## src/rtl/morse_keyer_sequencer.sv

```systemverilog
// Morse letter sequencer: turns captured symbol bits/count into a timed key
// signal with dot/dash/space/gap durations measured in UNIT_CYCLES clocks.
module morse_keyer_sequencer #(
  parameter int UNIT_CYCLES = 4,
  parameter int CNT_W       = 16
) (
  input  logic       clk,
  input  logic       rst_n,
  input  logic       in_valid,
  output logic       in_ready,
  input  logic [3:0] code,
  input  logic [2:0] len,
  input  logic       abort,
  output logic       key,
  output logic       busy,
  output logic       done
);

  localparam logic [2:0] S_IDLE   = 3'd0;
  localparam logic [2:0] S_MARK   = 3'd1;
  localparam logic [2:0] S_SPACE  = 3'd2;
  localparam logic [2:0] S_LGAP   = 3'd3;
  localparam logic [2:0] S_WSPACE = 3'd4;

  localparam logic [CNT_W-1:0] L_DOT  = CNT_W'(UNIT_CYCLES - 1);
  localparam logic [CNT_W-1:0] L_DASH = CNT_W'(3 * UNIT_CYCLES - 1);
  localparam logic [CNT_W-1:0] L_LGAP = CNT_W'(3 * UNIT_CYCLES - 1);
  localparam logic [CNT_W-1:0] L_WSP  = CNT_W'(7 * UNIT_CYCLES - 1);

  logic [2:0]       r_state;
  logic [CNT_W-1:0] r_cnt;
  logic [1:0]       r_idx;
  logic [3:0]       r_code;
  logic             r_key;
  logic             r_busy;
  logic             r_done;

  logic [2:0]       w_next_state;
  logic [CNT_W-1:0] w_next_cnt;
  logic [1:0]       w_next_idx;
  logic [3:0]       w_next_code;
  logic [1:0]       w_first_idx;
  logic             w_cnt_zero;

  assign in_ready = (r_state == S_IDLE);
  assign key      = r_key;
  assign busy     = r_busy;
  assign done     = r_done;

  assign w_cnt_zero = (r_cnt == '0);
  // len 5..7 behaves as 4, so the first symbol index saturates at 3
  assign w_first_idx = (len >= 3'd4) ? 2'd3 : (len[1:0] - 2'd1);

  always_comb begin
    w_next_state = r_state;
    w_next_cnt   = r_cnt;
    w_next_idx   = r_idx;
    w_next_code  = r_code;
    case (r_state)
      S_IDLE: begin
        if (in_valid) begin
          w_next_code = code;
          if (len == 3'd0) begin
            w_next_state = S_WSPACE;
            w_next_cnt   = L_WSP;
          end else begin
            w_next_state = S_MARK;
            w_next_idx   = w_first_idx;
            w_next_cnt   = code[w_first_idx] ? L_DASH : L_DOT;
          end
        end
      end
      S_MARK: begin
        if (w_cnt_zero) begin
          if (r_idx == 2'd0) begin
            w_next_state = S_LGAP;
            w_next_cnt   = L_LGAP;
          end else begin
            w_next_state = S_SPACE;
            w_next_cnt   = L_DOT;
          end
        end else begin
          w_next_cnt = r_cnt - CNT_W'(1);
        end
      end
      S_SPACE: begin
        if (w_cnt_zero) begin
          w_next_state = S_MARK;
          w_next_idx   = r_idx - 2'd1;
          w_next_cnt   = r_code[r_idx - 2'd1] ? L_DASH : L_DOT;
        end else begin
          w_next_cnt = r_cnt - CNT_W'(1);
        end
      end
      S_LGAP, S_WSPACE: begin
        if (w_cnt_zero) begin
          w_next_state = S_IDLE;
        end else begin
          w_next_cnt = r_cnt - CNT_W'(1);
        end
      end
      default: begin
        w_next_state = S_IDLE;
        w_next_cnt   = '0;
      end
    endcase
    if (abort && (r_state != S_IDLE)) begin
      w_next_state = S_IDLE;
      w_next_cnt   = '0;
    end
  end

  // Outputs are decoded from the next state so they are registered yet
  // aligned with the state they describe.
  always_ff @(posedge clk or negedge rst_n) begin
    if (!rst_n) begin
      r_state <= S_IDLE;
      r_cnt   <= '0;
      r_idx   <= '0;
      r_code  <= '0;
      r_key   <= 1'b0;
      r_busy  <= 1'b0;
      r_done  <= 1'b0;
    end else begin
      r_state <= w_next_state;
      r_cnt   <= w_next_cnt;
      r_idx   <= w_next_idx;
      r_code  <= w_next_code;
      r_key   <= (w_next_state == S_MARK);
      r_busy  <= (w_next_state != S_IDLE);
      r_done  <= ((w_next_state == S_LGAP) || (w_next_state == S_WSPACE))
                 && (w_next_cnt == '0);
    end
  end

endmodule

```

## config.mk

```make
export PLATFORM = asap7
export DESIGN_NAME = morse_keyer_sequencer
export DESIGN_NICKNAME = d
export VERILOG_FILES = /design/src/rtl/morse_keyer_sequencer.sv
export SDC_FILE = /design/constraint.sdc
export NUM_CORES = 1
export LEC_CHECK = 0
export BUFFER_PORTS_ARGS = -buffer_cell BUFx2_ASAP7_75t_R
export CORE_AREA = 1 1 8.1 11.1
export CORNER = TC
export DETAILED_ROUTE_END_ITERATION = 12
export DIE_AREA = 0 0 9.1 12.1
export SYNTH_ARGS = -nofsm -noshare
export SYNTH_HDL_FRONTEND = slang
export SYNTH_SLANG_ARGS = --single-unit
```

## constraint.sdc

```tcl
# times in ps, capacitances in fF
create_clock -name clk -period 682 [get_ports clk]
set_clock_uncertainty 20 [all_clocks]
set_input_delay 102.3 -clock clk [delete_from_list [all_inputs] [get_ports clk]]
set_output_delay 102.3 -clock clk [all_outputs]
set_load 1 [all_outputs]
```

==> impl_metrics.csv <==
group,metric,value,unit
min_path,min_path_type,"input port to register",
floorplanning,placementRows,37,
finish,fin_util,0.492,
synthesis,ys_types,42,
finish,diodes,0,
global_routing,top_usage_layer,"M3",
cts,cts.repair.resized,0,
synthesis,ys_seq_area_frac,0.344,
setup_path,max_stage_delay,114,ps
routing,drt_iter0_drc,63,
timing,max_freq,2380,MHz
setup_path,worstSetupStartpoint,"r_state[2]$_DFF_PN0_",
floorplanning,die_height,12.1,um
routing,wire_per_inst,1.87,um
global_routing,grt_usage,0.0768,
floorplanning,coreArea,70.7,um2
synthesis,synth.avg_cell_area,0.130,um2
run_status,status,"complete, no violations",
synthesis,ys.warnings.count,1,
cts,cts_num_sinks,28,
run,maxCapViolations,0,
floorplanning,die_area,110,um2
routing,m2Wirelength,232,um
placed_design,dp_hpwl,511,um
cts,cts_tree,"done",
placed_design,dp_cells,345,
finish,fin_nets,287,
setup_path,cp_max_fo,12,
setup_path,end_kind,"register",
timing,setup_violations,0,
routing,vias_per_cell,6.56,
global_routing,groute.layer.m3.usage,0.183,
pwr,power_density,10800,nW/um2
pwr,vdd_drop_max,2.15,mV
routing,detail-route-antenna-nets,0,
setup_path,path_cells,"INVx1 > XNOR2x1 > AO21x2 > OR3x1 > AO221x2 > AND5x2 > AND4x2",
timing,rsz0062_at_grt,"no",
global_routing,m4_usage,0.0117,
synthesis,yosysTopAreaCellShare,0.344,
synthesis,ys.flop_type,"DFFASRHQNx1",
synthesis,yosysTopAreaCell,"DFFASRHQNx1",
timing,hold_viol,0,
cts,cts-root-buf,"BUFx2",
timing,period_minus_slack,419,ps
cts,cts-buffers-inserted,3,
placed_design,io_buffers,14,
floorplanning,start_util,0.436,
synthesis,netlist_top_cells_count,"INVx1 (36), DFFASRHQNx1 (28), AO21x1 (20), NAND2x1 (20)",
cts,clk_path_buf_depth,2,
setup_path,cp_slowest_cell,"DFFASRHQNx1",
synthesis,syn_inst,238,
timing,setup_tns,0,ps
setup_path,rr_startpoint,"r_state[2]$_DFF_PN0_",
cts,clk_latency,56,ps
global_routing,grt.overflow.total,0,
finish,areaGrowthSynthToFinish,12.8,%
cts,htree_levels,1,
cts,postCtsSetupBuffers,0,
finish,drive_gt1_frac,0.287,
routing,route.detailed.drc,0,
synthesis,netlist_area,30.8,um2
placed_design,place_congestion,0.548,
routing,wl_m4,27,um
timing,drv_slew,0,
floorplanning,io_pins,15,
synthesis,yosysMostFrequentCell,"INVx1",
timing,max_slew_margin,0.594,
cts,ctsHoldBuffers,0,
routing,via_count,2291,
finish,fin_cells,349,
min_path,min_from,"code[1]",
setup_path,cp.required,702,ps
routing,routed_wl,652,um
timing,tightest_slew,130,ps
setup_path,critPathArrivalTime,440,ps
setup_path,start_kind,"register",
cts,path_clk_slew,51,ps
global_routing,grt_pass1_vias,2144,
setup_path,crit_type,"register to register",
synthesis,yosys-top-cells-area,"DFFASRHQNx1 (34%), AO21x1 (5.7%), NAND2x1 (5.7%)",
timing,post-route-period-util,0.615,
global_routing,globalRoutem2Util,0.153,
global_routing,grt_pass1_wl,1050,um
pwr,p_leak,23.7,nW
routing,drt-pass1-iter-count,4,
global_routing,grt_max_degree,29,
floorplanning,die_x,9.10,um
routing,wl_m3,380,um
synthesis,synth_seq_cells,28,
synthesis,async_flop_share,1.00,
## per-layer routing
layer | up-vias | part of all wire
M7 | - | 0
M6 | 0 | 0
M5 | 0 | 0.017
M4 | 15 | 0.041
M3 | 90 | 0.58
M2 | 1314 | 0.36
M1 | 872 | -
## final timing paths
path                                    endpoint  slack [ps]  cells after the start
max                               done$_DFF_PN0_         263                      7
min                        r_code[1]$_DFFE_PN0P_          39                      3
max reg2reg                       done$_DFF_PN0_         263                      7
min reg2reg                r_code[3]$_DFFE_PN0P_          41                      1
max in group asynchronous  r_code[0]$_DFFE_PN0P_         572                      1
min in group asynchronous    r_cnt[14]$_DFF_PN0_          40                      1
## stage by stage
stage	setup slack [ps]	instance area (um2)	hold WS, ps	total power (W)
floorplan	304	32.0	36.8	0.000325
global placement	277	34.4	44.4	0.000350
detailed placement	271	34.4	43.4	0.000349
CTS	265	34.8	37.0	0.000374
global route	249	34.8	35.8	0.000389
finish	263	34.8	39.0	0.000374
## placed cells by master, fill, tap and decap left out, drive strengths merged, types with 3 or more instances in the layout
| cell | instances |
|---|---|
| TIEHI | 28 |
| OR3 | 13 |
| AND2 | 12 |
| AND4 | 12 |
| OA211 | 7 |
| AND3 | 12 |
| BUF | 18 |
| INV | 37 |
| OR2 | 4 |
| AO21 | 21 |
| OR4 | 4 |
| AOI21 | 9 |
| OA21 | 12 |
| DFFASRHQN | 28 |
| NAND2 | 22 |
| OAI21 | 9 |
| XNOR2 | 4 |
| NOR2 | 6 |
| AO221 | 3 |
## power breakdown
part           internal, W  switching [W]  total [W]
clock           0.00000950      0.0000153  0.0000248
combinational     0.000121       0.000134   0.000255
sequential       0.0000671      0.0000268  0.0000939
total             0.000198       0.000176   0.000374
## logic make-up (layout without fill, tap and decap cells)
family	Yosys count	in the layout	synth area share
compound gates	69	69	0.252
xor+xnor	5	5	0.0265
fa+ha+maj	2	2	0.00851
buf+inv	45	55	0.0814
flops	28	28	0.344
other cells	1	28	0.00142
simple gates	88	88	0.286
## worst max-delay path, delay by kind of cell, from the launching register on
kind / cells / cell delay [ps]
simple gates: 3 / 106
xor+xnor: 1 / 44
buf+inv: 1 / 42
compound gates: 2 / 78
flops: 1 / 114
## layout make-up
class | instances | area [um2]
well taps | 74 | 2.16
fillers | 431 | 35.9
inverters | 37 | 1.69
flip-flops and latches | 28 | 10.6
multi-input cells | 164 | 17.7
clock buffers | 4 | 0.394
repair buffers | 14 | 1.02
tie cells | 28 | 1.22
## sequential cells by signal, indices dropped and copies added (netlist names)
register,cells
r_idx,2
r_state,3
busy,1
r_cnt,16
done,1
r_code,4
key,1
(Power assumes the default switching activity.)
